[src/rtl/ahfp_norm48_if.sv]
// Handshake/data bundle for the AHFP 48-bit normalise/round/pack stage.
// slave = the normaliser, master = its upstream producer and downstream consumer.
interface ahfp_norm48_if #(
  parameter int EXP_W = 10
);
  logic             in_valid;
  logic             in_ready;
  logic [47:0]      mant_in;
  logic [5:0]       lz_in;
  logic             lz_valid;
  logic [EXP_W-1:0] exp_in;
  logic             sign_in;
  logic             out_valid;
  logic             out_ready;
  logic [31:0]      result;

  modport slave (
    input  in_valid, mant_in, lz_in, lz_valid, exp_in, sign_in, out_ready,
    output in_ready, out_valid, result
  );

  modport master (
    output in_valid, mant_in, lz_in, lz_valid, exp_in, sign_in, out_ready,
    input  in_ready, out_valid, result
  );
endinterface

[src/rtl/ahfp_norm48.sv]
// Two-stage normalise (shift) and round/pack to IEEE-754 single, valid/ready pipelined.
// Define AHFP_NORM_RNE_EN for round-nearest-even; otherwise the fraction is truncated.
module ahfp_norm48 #(
  parameter int EXP_W = 10
) (
  input  logic          clk,
  input  logic          reset,
  ahfp_norm48_if.slave  io
);
  localparam int EW1 = EXP_W + 1;
  localparam int EW2 = EXP_W + 2;
  localparam logic signed [EW2-1:0] EMAX = EW2'(255);

  logic                  r_s1_valid;
  logic [47:0]           r_s1_m;
  logic signed [EW1-1:0] r_s1_e;
  logic                  r_s1_sign;
  logic                  r_s1_zero;
  logic                  r_s2_valid;
  logic [31:0]           r_result;

  logic                  w_s2_adv;
  logic                  w_in_ready;
  logic [47:0]           w_s1_m;
  logic signed [EW1-1:0] w_s1_e;
  logic                  w_s1_zero;
  logic [22:0]           w_frac;
  logic                  w_inc;
  logic                  w_carry;
  logic [22:0]           w_frac_r;
  logic signed [EW2-1:0] w_e2;
  logic [31:0]           w_pack;
  logic                  w_unused;

  assign w_s2_adv   = !r_s2_valid || io.out_ready;
  assign w_in_ready = !r_s1_valid || w_s2_adv;

  assign io.in_ready  = w_in_ready;
  assign io.out_valid = r_s2_valid;
  assign io.result    = r_result;

  // Stage 1: bring the leading one to bit 47; exponent tracks the shift.
  assign w_s1_m    = io.mant_in << io.lz_in;
  assign w_s1_e    = $signed({io.exp_in[EXP_W-1], io.exp_in}) + EW1'(1)
                   - $signed({{(EXP_W-5){1'b0}}, io.lz_in});
  assign w_s1_zero = !io.lz_valid || (io.lz_in > 6'd47);

  always_ff @(posedge clk) begin
    if (reset) begin
      r_s1_valid <= 1'b0;
      r_s1_m     <= '0;
      r_s1_e     <= '0;
      r_s1_sign  <= 1'b0;
      r_s1_zero  <= 1'b0;
    end else if (w_in_ready) begin
      r_s1_valid <= io.in_valid;
      if (io.in_valid) begin
        r_s1_m    <= w_s1_m;
        r_s1_e    <= w_s1_e;
        r_s1_sign <= io.sign_in;
        r_s1_zero <= w_s1_zero;
      end
    end
  end

  // Stage 2: round, then classify; bit 47 is the implicit one.
  assign w_frac = r_s1_m[46:24];
`ifdef AHFP_NORM_RNE_EN
  assign w_inc    = r_s1_m[23] && ((|r_s1_m[22:0]) || r_s1_m[24]);
  assign w_unused = r_s1_m[47];
`else
  assign w_inc    = 1'b0;
  assign w_unused = &{r_s1_m[47], r_s1_m[23:0]};
`endif
  assign w_carry  = (&w_frac) && w_inc;
  assign w_frac_r = w_frac + 23'(w_inc);
  assign w_e2     = $signed({r_s1_e[EW1-1], r_s1_e}) + $signed({{(EW2-1){1'b0}}, w_carry});

  always_comb begin
    w_pack = {r_s1_sign, w_e2[7:0], w_frac_r};
    if (r_s1_zero)            w_pack = {r_s1_sign, 31'h0};
    else if (w_e2 <= EW2'(0)) w_pack = {r_s1_sign, 31'h0};
    else if (w_e2 >= EMAX)    w_pack = {r_s1_sign, 8'hFF, 23'h0};
  end

  always_ff @(posedge clk) begin
    if (reset) begin
      r_s2_valid <= 1'b0;
      r_result   <= 32'h0;
    end else if (w_s2_adv) begin
      r_s2_valid <= r_s1_valid;
      if (r_s1_valid) r_result <= w_pack;
    end
  end
endmodule

[src/flat_wrapper.sv]
// flat-port wrapper written by rule: the top's interface ports become plain ports
module ahfp_norm48_flat 
#(
  parameter int EXP_W = 10
)
  (clk, reset, io_in_valid, io_mant_in, io_lz_in, io_lz_valid, io_exp_in, io_sign_in, io_out_ready, io_in_ready, io_out_valid, io_result);
  ahfp_norm48_if #(.EXP_W(EXP_W)) io_i ();
  input  logic clk;
  input  logic reset;
  input wire logic [$bits(io_i.in_valid)-1:0] io_in_valid;
  input wire logic [$bits(io_i.mant_in)-1:0] io_mant_in;
  input wire logic [$bits(io_i.lz_in)-1:0] io_lz_in;
  input wire logic [$bits(io_i.lz_valid)-1:0] io_lz_valid;
  input wire logic [$bits(io_i.exp_in)-1:0] io_exp_in;
  input wire logic [$bits(io_i.sign_in)-1:0] io_sign_in;
  input wire logic [$bits(io_i.out_ready)-1:0] io_out_ready;
  output wire logic [$bits(io_i.in_ready)-1:0] io_in_ready;
  output wire logic [$bits(io_i.out_valid)-1:0] io_out_valid;
  output wire logic [$bits(io_i.result)-1:0] io_result;
  assign io_i.in_valid = io_in_valid;
  assign io_i.mant_in = io_mant_in;
  assign io_i.lz_in = io_lz_in;
  assign io_i.lz_valid = io_lz_valid;
  assign io_i.exp_in = io_exp_in;
  assign io_i.sign_in = io_sign_in;
  assign io_i.out_ready = io_out_ready;
  assign io_in_ready = io_i.in_ready;
  assign io_out_valid = io_i.out_valid;
  assign io_result = io_i.result;
  ahfp_norm48 #(.EXP_W(EXP_W)) u_core (.clk(clk), .reset(reset), .io(io_i));
endmodule
[config.mk]
export PLATFORM = ihp-sg13g2
export DESIGN_NAME = ahfp_norm48_flat
export DESIGN_NICKNAME = d
export VERILOG_FILES = /design/src/rtl/ahfp_norm48_if.sv /design/src/rtl/ahfp_norm48.sv /design/src/flat_wrapper.sv
export SDC_FILE = /design/constraint.sdc
export NUM_CORES = 1
export LEC_CHECK = 0
export BUFFER_PORTS_ARGS = -buffer_cell sg13g2_buf_2
export CAP_MARGIN = 10
export CORE_MARGIN = 22
export CORE_UTILIZATION = 45
export DETAILED_ROUTE_END_ITERATION = 12
export PLACE_DENSITY_LB_ADDON = 0.05
export SYNTH_ARGS = -nofsm -noshare
export SYNTH_HDL_FRONTEND = slang
export SYNTH_SLANG_ARGS = --single-unit
[constraint.sdc]
create_clock -name clk -period 2.4 [get_ports clk]
set_clock_uncertainty 0.15 [all_clocks]
set_input_delay 0.12 -clock clk [delete_from_list [all_inputs] [get_ports clk]]
set_output_delay 0.12 -clock clk [all_outputs]
set_load 0.02 [all_outputs]
==> impl_metrics.sql, run 1 <==
INSERT INTO impl_metrics (metric_group, metric, value, unit) VALUES
('status', 'outcome', 'finished, violations left', ''),
('status', 'failed_checks', 'fanout limit', ''),
('clocking', 'numClockSinks', '70', ''),
('final_layout', 'fin_nets', '927', ''),
('timing', 'fin_setup_tns', '0', 'ns'),
('pwr', 'worst_ir_drop_vdd', '5.48', 'mV'),
('final_layout', 'design_area', '12700', 'µm²'),
('worst_setup_path', 'rr_startpoint', 'u_core.io.out_valid', ''),
('pwr', 'static-leakage-power', '668', 'nW'),
('timing', 'hold_viol_final', '0', ''),
('synthesis', 'yosysSeqAreaShare', '33.2', '%'),
('drt', 'wl_metal2', '11800', 'µm'),
('worst_setup_path', 'arrival', '2.29', 'ns'),
('worst_setup_path', 'worstPathMaxFanout', '6', ''),
('placement', 'hpwlAfterDp', '20000', 'µm'),
('synthesis', 'netlist_top_cells_area', 'sg13g2_dfrbpq_1 33%, sg13g2_mux2_1 16%, sg13g2_mux4_1 9.2%', ''),
('synthesis', 'synthCells', '647', ''),
('floorplanning', 'die_width', '196', 'µm'),
('timing', 'slew_violations', '0', ''),
('synthesis', 'yosysTopAreaCellShare', '33.2', '%'),
('worst_setup_path', 'regToRegSetupSlack', '0.21', 'ns'),
('timing', 'period_share', '94.3', '%'),
('synthesis', 'ys_ff_latch', '70', ''),
('clocking', 'cts.path.max_buffers', '2', ''),
('worst_setup_path', 'crit_end_category', 'flop', ''),
('drt', 'routed_wl', '24100', 'µm'),
('synthesis', 'avgSynthCellArea', '16.0', 'µm²'),
('final_layout', 'flow.area_growth_from_synthesis', '22.5', '%'),
('floorplanning', 'core.rowCount', '39', ''),
('synthesis', 'synth_commonest_cells', '92 x sg13g2_mux2_1, 70 x sg13g2_dfrbpq_1, 62 x sg13g2_nor2_1', ''),
('drt', 'wl_per_cell', '27.9', 'µm'),
('pwr', 'powerDensity', '293', 'nW/µm²'),
('drt', 'metal4_wirelength', '672', 'µm'),
('worst_setup_path', 'ff2ff_path_depth', '10', ''),
('worst_setup_path', 'cp-start-kind', 'input pin', ''),
('floorplanning', 'floorplan.core_area', '22300', 'µm²'),
('global_routing', 'global_route.overflow_total', '0', ''),
('floorplanning', 'io-pin-count', '104', ''),
('floorplanning', 'initial_core_utilization', '46.4', '%'),
('synthesis', 'synth-main-ff-cell', 'sg13g2_dfrbpq_1', ''),
('clocking', 'clock_buffer_count_from_cts', '17', ''),
('drt', 'metal3_wirelength', '11600', 'µm'),
('synthesis', 'mappedNetlistArea', '10300', 'µm²'),
('timing', 'final_period_minus_worst_setup_slack', '2.26', 'ns'),
('synthesis', 'post-synth-top-count-cell', 'sg13g2_mux2_1', ''),
('pwr', 'fin_total_pwr', '3.71', 'mW'),
('timing', 'fanout_violations', '1', ''),
('clocking', 'htreeDepth', '4', ''),
('clocking', 'clk_transition_reported_paths', '0.03', 'ns'),
('final_layout', 'antenna_cells_inserted', '0', ''),
('global_routing', 'first_pass_grt_wire_length', '37400', 'µm'),
('timing', 'worst_slew_margin_rel', '83.5', '%'),
('clocking', 'tritoncts', 'built', ''),
('floorplanning', 'die_h', '196', 'µm'),
('worst_setup_path', 'r2r_end', 'u_core.r_s1_e[9]', ''),
('drt', 'detailedRoute.firstPassIterationCount', '4', ''),
('global_routing', 'grtUsageTotal', '8.38', '%'),
('timing', 'setup_violations', '0', ''),
('clocking', 'cts_setup_buffers', '0', ''),
('synthesis', 'yosys_warnings', '1', ''),
('timing', 'tightestPinTransition', '0.414', 'ns'),
('hold_path', 'cells_on_worst_hold_path', '4', ''),
('drt', 'routed-via-count', '5364', ''),
('synthesis', 'synth_cell_types', '38', ''),
('drt', 'drt_drc_violations_left', '0', ''),
('floorplanning', 'nWellTaps', '0', ''),
('clocking', 'cts.root.buffer_cell', 'sg13g2_buf_8', ''),
('drt', 'detailedRoute.firstIterationViolations', '275', ''),
('final_layout', 'fillerInstances', '1286', ''),
('final_layout', 'ratio_of_cells_with_drive_above_1_in_the_final_layout', '15.3', '%'),
('placement', 'place_congestion', '0.580', '');
kinds of logic (layout without fill, tap and decap cells):
kind of cell | Yosys count | count (layout) | synth area share, %
compound gates | 164 | 164 | 15.9
mux | 117 | 117 | 25.4
xor+xnor | 11 | 11 | 1.54
other cells | 1 | 70 | 0.0702
buf+inv | 71 | 220 | 6.55
flops | 70 | 70 | 33.2
simple gates | 213 | 213 | 17.4
sequential cells by signal (all words and copies together), names as in the netlist:
name,count
u_core.io.out_valid,1
u_core.io.result,32
u_core.r_s1_e,11
u_core.r_s1_m,23
u_core.r_s1_sign,1
u_core.r_s1_valid,1
u_core.r_s1_zero,1
critical path: stages:
cell	delay (ns)
sg13g2_dlygate4sd3_1	0.36
sg13g2_buf_2	0.08
sg13g2_nand3b_1	0.18
sg13g2_and2_1	0.20
sg13g2_buf_1	0.14
sg13g2_buf_1	0.14
sg13g2_nand3_1	0.07
sg13g2_a21oi_1	0.04
sg13g2_o21ai_1	0.06
sg13g2_dlygate4sd3_1	0.39
sg13g2_nand4_1	0.10
sg13g2_dlygate4sd3_1	0.41
report_power, final:
part,internal [mW],total (mW),switching [mW]
sequential,1.65,1.68,0.0255
combinational,0.294,0.628,0.334
clock,1.01,1.41,0.400
per-layer routing:
metal	vias up	track usage, %	share of wire, %
Metal1	2806	-	-
Metal2	2463	19.7	49
Metal3	95	14.3	48
Metal4	0	0.127	2.8
Metal5	-	0	0
final cells by class:
| type | count | area [µm²] | area share (%) |
|---|---|---|---|
| sequential | 70 | 3430 | 27.1 |
| multi-input combinational | 505 | 6220 | 49.2 |
| tie | 70 | 508 | 4.01 |
| inverter | 13 | 72.6 | 0.573 |
| clock inverter | 10 | 54.4 | 0.430 |
| clock buffer | 17 | 749 | 5.92 |
| timing repair buffer | 180 | 1620 | 12.8 |
placed cells by master, fill, tap and decap left out, drive strengths merged, types with 8 or more instances in the layout:
master / netlist / layout
tiehi: 1 / 70
nor2: 62 / 62
mux2: 92 / 92
a21oi: 53 / 53
buf: 58 / 184
mux4: 25 / 25
inv: 13 / 23
dfrbpq: 70 / 70
and2: 8 / 8
o21ai: 48 / 48
nor3: 12 / 12
nand2b: 11 / 11
nor2b: 30 / 30
nand3: 16 / 16
nand2: 52 / 52
a22oi: 52 / 52
dlygate4sd3: 0 / 13
xnor2: 9 / 9
what timing repair did:
| action | in CTS | in global routing |
|---|---|---|
| gates resized for setup | 0 | 0 |
| hold endpoints to repair | 12 | 0 |
| hold buffers | 13 | 0 |
| setup endpoints to repair | 0 | 0 |
through the flow:
step	worst slack (ns)	hold slack (ns)	util (%)	cells
after global placement	0.553	0.127	52.2	825
after global routing	0.00533	0.0818	56.8	865
after floorplan	0.973	0.0733	-	716
after detailed placement	0.510	0.131	52.2	825
after CTS	0.212	0.0500	56.8	865
final	0.137	0.0522	56.8	865
worst max-delay path by stage:
stage / startpoint / to / slack [ns] / cells past startpoint
final: io_out_ready / u_core.r_s1_e[9] / 0.14 / 12
after global placement: io_lz_in[1] / u_core.r_s1_m[30] / 0.55 / 10
after floorplan: io_lz_in[0] / u_core.r_s1_m[32] / 0.97 / 8
after CTS: io_out_ready / u_core.r_s1_e[9] / 0.21 / 12
after detailed placement: io_lz_in[1] / u_core.r_s1_m[32] / 0.51 / 9
after global routing: io_out_ready / u_core.r_s1_e[9] / 0.005 / 12
No activity file was read; power rests on OpenSTA's default activity.
==> run 2, diff against run 1 <==
Clock period 2.4 ns to 2.1 ns, I/O delays scaled along.
==> impl_metrics.sql, run 2 (synthesis gave the netlist of run 1 again) <==
INSERT INTO impl_metrics (metric_group, metric, value, unit) VALUES
('status', 'outcome', 'finished, violations left', ''),
('status', 'failed_checks', 'fanout limit', ''),
('clocking', 'cts.path.max_buffers', '2', ''),
('global_routing', 'first_pass_grt_wire_length', '37200', 'µm'),
('drt', 'wl_per_cell', '27.6', 'µm'),
('global_routing', 'metal4_grt_util', '0.127', '%'),
('timing', 'hold_viol_final', '0', ''),
('global_routing', 'grtUsageTotal', '8.32', '%'),
('floorplanning', 'core.rowCount', '39', ''),
('global_routing', 'groute.layer.metal2.usage', '18.7', '%'),
('placement', 'place_congestion', '0.585', ''),
('drt', 'avgViaCountPerCell', '6.22', ''),
('placement', 'placed_cell_area', '11700', 'µm²'),
('drt', 'metal4_wirelength', '820', 'µm'),
('hold_path', 'worstHoldPathType', 'input pin to flop', ''),
('global_routing', 'global_route.overflow_total', '0', ''),
('timing', 'rsz0062_at_grt', 'no', ''),
('worst_setup_path', 'crit_end_category', 'flop', ''),
('clocking', 'latest_clock_arrival_within_the_worst_skew_pair', '0.29', 'ns'),
('floorplanning', 'io-pin-count', '104', ''),
('drt', 'antenna_left', '0', ''),
('pwr', 'static-leakage-power', '672', 'nW'),
('timing', 'fanout_violations', '1', ''),
('timing', 'tightestPinTransition', '0.404', 'ns'),
('global_routing', 'grt.metal3_usage', '14.8', '%'),
('pwr', 'powerDensity', '334', 'nW/µm²'),
('timing', 'period_share', '85.7', '%'),
('floorplanning', 'nWellTaps', '0', ''),
('global_routing', 'grt_max_degree', '17', ''),
('pwr', 'switchingPower', '860', 'µW'),
('pwr', 'power_frac_clock', '37.9', '%'),
('worst_setup_path', 'timing_worst_setup_path_type', 'input pin to flop', ''),
('placement', 'number_of_buffers_added_on_ports', '102', ''),
('worst_setup_path', 'worstPathMaxFanout', '7', ''),
('clocking', 'clock_buffer_count_from_cts', '17', ''),
('drt', 'routed_wl', '24000', 'µm'),
('clocking', 'cts_repair_resize_count', '0', ''),
('timing', 'slew_violations', '0', ''),
('final_layout', 'antenna_cells_inserted', '0', ''),
('final_layout', 'ratio_of_cells_with_drive_above_1_in_the_final_layout', '14.9', '%'),
('clocking', 'numClockSinks', '70', ''),
('pwr', 'seq_power_share', '45.2', '%'),
('run', 'cap_violations', '0', ''),
('final_layout', 'design_area', '12700', 'µm²'),
('drt', 'wl_metal2', '11300', 'µm'),
('drt', 'routed-via-count', '5415', ''),
('timing', 'worst_slew_margin_rel', '83.9', '%'),
('global_routing', 'grt_pass1_vias', '5640', ''),
('final_layout', 'largest_reg_flops', '32', ''),
('drt', 'detailedRoute.firstPassIterationCount', '4', ''),
('drt', 'detailedRoute.firstIterationViolations', '263', ''),
('clocking', 'htreeDepth', '4', ''),
('clocking', 'clk_transition_reported_paths', '0.03', 'ns'),
('timing', 'fin_setup_tns', '0', 'ns'),
('timing', 'highest_achievable_clock_rate', '556', 'MHz'),
('floorplanning', 'floorplan.core_area', '22300', 'µm²'),
('clocking', 'tritoncts', 'built', ''),
('pwr', 'power.combinational.fraction', '16.9', '%'),
('placement', 'hpwlAfterDp', '20000', 'µm'),
('worst_setup_path', 'cp-start-kind', 'input pin', ''),
('floorplanning', 'design.die.area', '38200', 'µm²'),
('pwr', 'switching_share', '20.3', '%'),
('floorplanning', 'die_width', '196', 'µm'),
('final_layout', 'commonest_non_fill_non_tap_cell_in_the_layout', 'sg13g2_buf_2', ''),
('floorplanning', 'initial_core_utilization', '46.4', '%'),
('global_routing', 'antenna_found_initial', '0', ''),
('final_layout', 'flow.area_growth_from_synthesis', '22.8', '%'),
('timing', 'setup_violations', '0', ''),
('timing', 'final_period_minus_worst_setup_slack', '1.80', 'ns'),
('worst_setup_path', 'arrival', '1.82', 'ns'),
('pwr', 'internal-power', '3.37', 'mW'),
('floorplanning', 'die_h', '196', 'µm'),
('final_layout', 'layout_common_cells', '105 x sg13g2_buf_2, 92 x sg13g2_mux2_1, 70 x sg13g2_dfrbpq_1, 70 x sg13g2_tiehi, 67 x sg13g2_buf_1', ''),
('drt', 'drt_drc_violations_left', '0', ''),
('drt', 'metal3_wirelength', '11800', 'µm'),
('worst_setup_path', 'critPathRequiredTime', '2.12', 'ns'),
('pwr', 'worst_ir_drop_vdd', '13.9', 'mV'),
('clocking', 'cts.root.buffer_cell', 'sg13g2_buf_8', ''),
('global_routing', 'grt-busiest-layer', 'Metal2', ''),
('final_layout', 'fin_nets', '932', '');
## run 2: changes by cell type in the layout (fill, tap and decap cells not counted)
cell,delta
sg13g2_buf_1,+8
sg13g2_buf_2,-3
sg13g2_buf_8,+1
sg13g2_dlygate4sd3_1,-1
## run 2: metrics by stage
step / instances / setup WS, ns / utilization [%] / hold slack [ns] / power, mW
2_1_floorplan: 716 / 0.688 / - / 0.0583 / 2.43
3_3_place_gp: 831 / 0.352 / 52.5 / 0.124 / 2.61
3_5_place_dp: 831 / 0.325 / 52.5 / 0.128 / 2.63
4_1_cts: 870 / 0.299 / 57.0 / 0.00650 / 4.27
5_1_grt: 870 / 0.173 / 57.0 / 0.0183 / 4.40
6_report: 870 / 0.300 / 57.0 / 0.0218 / 4.23
## run 2: per-layer routing
| layer | part of all wire, % | up-vias |
|---|---|---|
| Metal1 | - | 2817 |
| Metal2 | 47 | 2484 |
| Metal3 | 49 | 114 |
| Metal4 | 3.4 | 0 |
| Metal5 | 0 | - |
## run 2: what timing repair did
item	4_1_cts	5_1_grt
hold buffers	12	0
setup buffers	0	0
endpoints found under the hold margin	13	0
## run 2: power by group through the flow
stage	logic (mW)	clock network (mW)	registers, mW
6_report	0.714	1.60	1.92
5_1_grt	0.777	1.70	1.92
4_1_cts	0.709	1.64	1.92
3_5_place_dp	0.694	0	1.93
3_3_place_gp	0.684	0	1.93
2_1_floorplan	0.506	0	1.93
## run 2: final cells by class
cell class | count | area (µm²)
Clock buffer | 17 | 749
Timing Repair Buffer | 185 | 1660
Multi-Input combinational cell | 505 | 6220
Sequential cell | 70 | 3430
Tie cell | 70 | 508
Inverter | 13 | 72.6
Fill cell | 1249 | 9590
Clock inverter | 10 | 54.4
## run 2: worst paths after layout
check | slack (ns) | startpoint | endpoint | depth (start not counted)
worst max register to register | 0.35 | u_core.io.out_valid | u_core.r_s1_e[0] | 8
worst min-delay path | 0.02 | io_lz_in[5] | u_core.r_s1_zero | 5
worst max-delay path | 0.30 | io_out_ready | u_core.r_s1_e[0] | 10
worst min register to register | 0.13 | u_core.r_s1_m[29] | u_core.r_s1_m[29] | 2
## run 2: worst max-delay path, cell delays in order
cell and delay (ns):
sg13g2_dlygate4sd3_1 0.36, sg13g2_buf_2 0.08, sg13g2_nand3b_1 0.17, sg13g2_nand2_1 0.14, sg13g2_buf_1 0.17, sg13g2_buf_1 0.21, sg13g2_nor3_1 0.10, sg13g2_a21oi_1 0.08
sg13g2_nor2_1 0.04, sg13g2_dlygate4sd3_1 0.37
==> run 3, diff against run 2 <==
Settings changed: ABC_AREA set to 1, PLACE_DENSITY set to 0.66, PLACE_DENSITY_LB_ADDON 0.05 to unset.
==> impl_metrics.sql, run 3 <==
INSERT INTO impl_metrics (metric_group, metric, value, unit) VALUES
('worst_setup_path', 'path_depth', '13', ''),
('final_layout', 'final-seq-area', '3430', 'µm²'),
('worst_setup_path', 'crit_family', 'simple AND/OR/NAND/NOR gates', ''),
('timing', 'period_share', '86.4', '%'),
('synthesis', 'avgSynthCellArea', '12.4', 'µm²'),
('floorplanning', 'design.die.area', '37500', 'µm²'),
('timing', 'tightestPinTransition', '0.305', 'ns'),
('drt', 'routed_wl', '22200', 'µm'),
('placement', 'place_congestion', '0.553', ''),
('worst_setup_path', 'crit_path_cell_trace', 'dlygate4sd3_1 > buf_2 > nand2_2 > nor2_2 > nand3_1 > nand2_2 > nand4_1 > nand2_2 > nand3_1 > nand3b_1 > nand3_1 > a21oi_1 > dlygate4sd3_1', ''),
('drt', 'detailedRoute.firstPassIterationCount', '4', ''),
('final_layout', 'antenna_cells_inserted', '0', ''),
('worst_setup_path', 'crit_start', 'io_exp_in[0]', ''),
('floorplanning', 'core.rowCount', '39', ''),
('worst_setup_path', 'cp.buffers_inverters', '3', ''),
('synthesis', 'netlist_top_cells_area', 'sg13g2_dfrbpq_1 34%, sg13g2_o21ai_1 12%, sg13g2_nand2_1 10%', ''),
('floorplanning', 'floorplan.core_area', '22000', 'µm²'),
('pwr', 'fin_total_pwr', '4.18', 'mW'),
('timing', 'fanout_violations', '1', ''),
('pwr', 'worst_ir_drop_vdd', '5.23', 'mV'),
('global_routing', 'grtUsageTotal', '8.05', '%'),
('drt', 'metal3_wirelength', '10500', 'µm'),
('status', 'outcome', 'finished, violations left', ''),
('final_layout', 'multiInputGateArea', '5790', 'µm²'),
('placement', 'place_worst_setup_slack', '0.317', 'ns'),
('hold_path', 'worstHoldPathType', 'input pin to flop', ''),
('clocking', 'numClockSinks', '70', ''),
('timing', 'final_period_minus_worst_setup_slack', '1.81', 'ns'),
('timing', 'slew_violations', '0', ''),
('global_routing', 'grt_max_degree', '17', ''),
('final_layout', 'largest_reg_flops', '32', ''),
('drt', 'avgViaCountPerCell', '5.53', ''),
('final_layout', 'fin_nets', '1109', ''),
('global_routing', 'grt_pass1_vias', '5883', ''),
('clocking', 'htreeDepth', '4', ''),
('floorplanning', 'die_width', '194', 'µm'),
('final_layout', 'flow.area_growth_from_synthesis', '24.8', '%'),
('timing', 'rsz0062_at_grt', 'no', ''),
('pwr', 'static-leakage-power', '647', 'nW'),
('timing', 'hold_viol_final', '0', ''),
('final_layout', 'layout_common_cells', '141 x sg13g2_nand2_1, 134 x sg13g2_o21ai_1, 103 x sg13g2_buf_2', ''),
('worst_setup_path', 'crit_end_category', 'flop', ''),
('pwr', 'powerDensity', '333', 'nW/µm²'),
('synthesis', 'synth-main-ff-cell', 'sg13g2_dfrbpq_1', ''),
('floorplanning', 'nWellTaps', '0', ''),
('worst_setup_path', 'maximum_cell_stage_delay_along_the_critical_path', '0.38', 'ns'),
('final_layout', 'commonest_non_fill_non_tap_cell_in_the_layout', 'sg13g2_nand2_1', ''),
('synthesis', 'synth_cell_types', '32', ''),
('worst_setup_path', 'worstPathMaxFanout', '4', ''),
('worst_setup_path', 'ff2ff_path_depth', '8', ''),
('clocking', 'latest_clock_arrival_within_the_worst_skew_pair', '0.30', 'ns'),
('timing', 'setup_ws', '0.287', 'ns'),
('global_routing', 'antenna_found_initial', '0', ''),
('synthesis', 'yosysTopAreaCellShare', '34.1', '%'),
('clocking', 'tritoncts', 'built', ''),
('floorplanning', 'io-pin-count', '104', ''),
('clocking', 'cts.path.max_buffers', '2', ''),
('worst_setup_path', 'timing_worst_setup_path_type', 'input pin to flop', ''),
('placement', 'number_of_buffers_added_on_ports', '102', ''),
('clocking', 'clk_transition_reported_paths', '0.03', 'ns'),
('global_routing', 'first_pass_grt_wire_length', '34600', 'µm'),
('drt', 'wl_metal2', '11200', 'µm'),
('worst_setup_path', 'regToRegSetupSlack', '0.59', 'ns'),
('synthesis', 'yosys_warnings', '1', ''),
('drt', 'detailedRoute.firstIterationViolations', '284', ''),
('worst_setup_path', 'setup.worst_path.end', 'u_core.r_s1_e[10]', ''),
('worst_setup_path', 'critPathRequiredTime', '2.12', 'ns'),
('global_routing', 'global_route.overflow_total', '0', ''),
('run', 'cap_violations', '0', ''),
('drt', 'antenna_left', '0', ''),
('synthesis', 'post-synth-top-count-cell', 'sg13g2_nand2_1', ''),
('drt', 'metal4_wirelength', '448', 'µm'),
('clocking', 'cts_repair_resize_count', '0', ''),
('final_layout', 'ratio_of_cells_with_drive_above_1_in_the_final_layout', '12.9', '%'),
('timing', 'setup_violations', '0', ''),
('timing', 'worst_slew_margin_rel', '87.8', '%'),
('final_layout', 'post-route-util', '57.1', '%'),
('worst_setup_path', 'r2r_end', 'u_core.r_s1_e[10]', ''),
('drt', 'wl_per_cell', '21.2', 'µm'),
('synthesis', 'ys_ff_latch', '70', ''),
('clocking', 'clock_buffer_count_from_cts', '17', ''),
('clocking', 'cts_setup_buffers', '0', ''),
('drt', 'routed-via-count', '5793', ''),
('final_layout', 'fillerInstances', '1325', ''),
('synthesis', 'yosysSeqAreaShare', '34.1', '%'),
('worst_setup_path', 'rr_startpoint', 'u_core.io.out_valid', ''),
('synthesis', 'synth_commonest_cells', '141 x sg13g2_nand2_1, 134 x sg13g2_o21ai_1, 94 x sg13g2_a21oi_1', ''),
('status', 'failed_checks', 'fanout limit', ''),
('floorplanning', 'die_h', '194', 'µm'),
('worst_setup_path', 'crit_slowest_cell', 'sg13g2_dlygate4sd3_1', ''),
('timing', 'fin_setup_tns', '0', 'ns'),
('worst_setup_path', 'arrival', '1.84', 'ns'),
('drt', 'drt_drc_violations_left', '0', ''),
('clocking', 'cts.hold.buffers_added', '9', ''),
('placement', 'placed_cell_area', '11600', 'µm²'),
('synthesis', 'library_cell_with_the_largest_summed_area_after_synthesis', 'sg13g2_dfrbpq_1', ''),
('final_layout', 'design_area', '12600', 'µm²'),
('clocking', 'cts.root.buffer_cell', 'sg13g2_buf_8', ''),
('synthesis', 'synthCells', '814', ''),
('worst_setup_path', 'cp-start-kind', 'input pin', ''),
('floorplanning', 'initial_core_utilization', '45.7', '%'),
('synthesis', 'mappedNetlistArea', '10100', 'µm²'),
('timing', 'highest_achievable_clock_rate', '551', 'MHz'),
('placement', 'hpwlAfterDp', '18900', 'µm');
==> run 3: report_power, final <==
part | switching (mW) | internal, mW
clock network | 0.456 | 1.15
registers | 0.0281 | 1.89
logic | 0.394 | 0.262
==> run 3: worst min path at each step <==
stage               slack, ns              endpoint                  from  cells after the start
floorplan                0.05      u_core.r_s1_sign            io_sign_in                      2
global placement         0.13  u_core.io.result[31]  u_core.io.result[31]                      2
global route             0.01      u_core.r_s1_e[7]          io_exp_in[5]                      5
finish                   0.01      u_core.r_s1_e[7]          io_exp_in[5]                      5
CTS                      0.02      u_core.r_s1_e[7]          io_exp_in[5]                      5
detailed placement       0.13      u_core.r_s1_sign            io_sign_in                      3
==> run 3: logic make-up (layout without fill, tap and decap cells) <==
logic type             count (synthesis)  after routing  synth area share [%]
AO/OA/AOI/OAI                        273            273                  25.5
XOR/XNOR                              18             18                  2.60
buffers and inverters                112            276                  8.31
flip-flops                            70             70                  34.1
multiplexers                          21             21                  3.79
other                                  1             70                0.0721
AND/OR/NAND/NOR                      319            319                  25.6
==> run 3: final cells by class <==
| class | instances | share of cell area [%] |
|---|---|---|
| Clock inverter | 10 | 0.433 |
| Tie cell | 70 | 4.04 |
| Multi-Input combinational cell | 631 | 46.1 |
| Clock buffer | 17 | 5.97 |
| Sequential cell | 70 | 27.3 |
| Timing Repair Buffer | 200 | 13.9 |
| Inverter | 49 | 2.27 |
==> run 3: metrics by stage <==
stage               hold WS (ns)  std cells
floorplan                 0.0543        883
global placement           0.126       1011
detailed placement         0.130       1011
CTS                       0.0177       1047
global route              0.0104       1047
finish                    0.0115       1047
==> run 3: worst register-to-register path, stage by stage, from the launching register on <==
cell	delay, ns
sg13g2_dfrbpq_1	0.18
sg13g2_nand2b_1	0.09
sg13g2_nor2_1	0.10
sg13g2_nor2_1	0.09
sg13g2_inv_1	0.12
sg13g2_buf_1	0.15
sg13g2_nand2_1	0.06
sg13g2_a21oi_1	0.08
sg13g2_dlygate4sd3_1	0.37
==> run 3: metal layers <==
metal	global-route usage (%)	part of all wire, %
Metal2	19.0	50
Metal3	13.7	47
Metal4	0.0607	2.0
Metal5	0	0
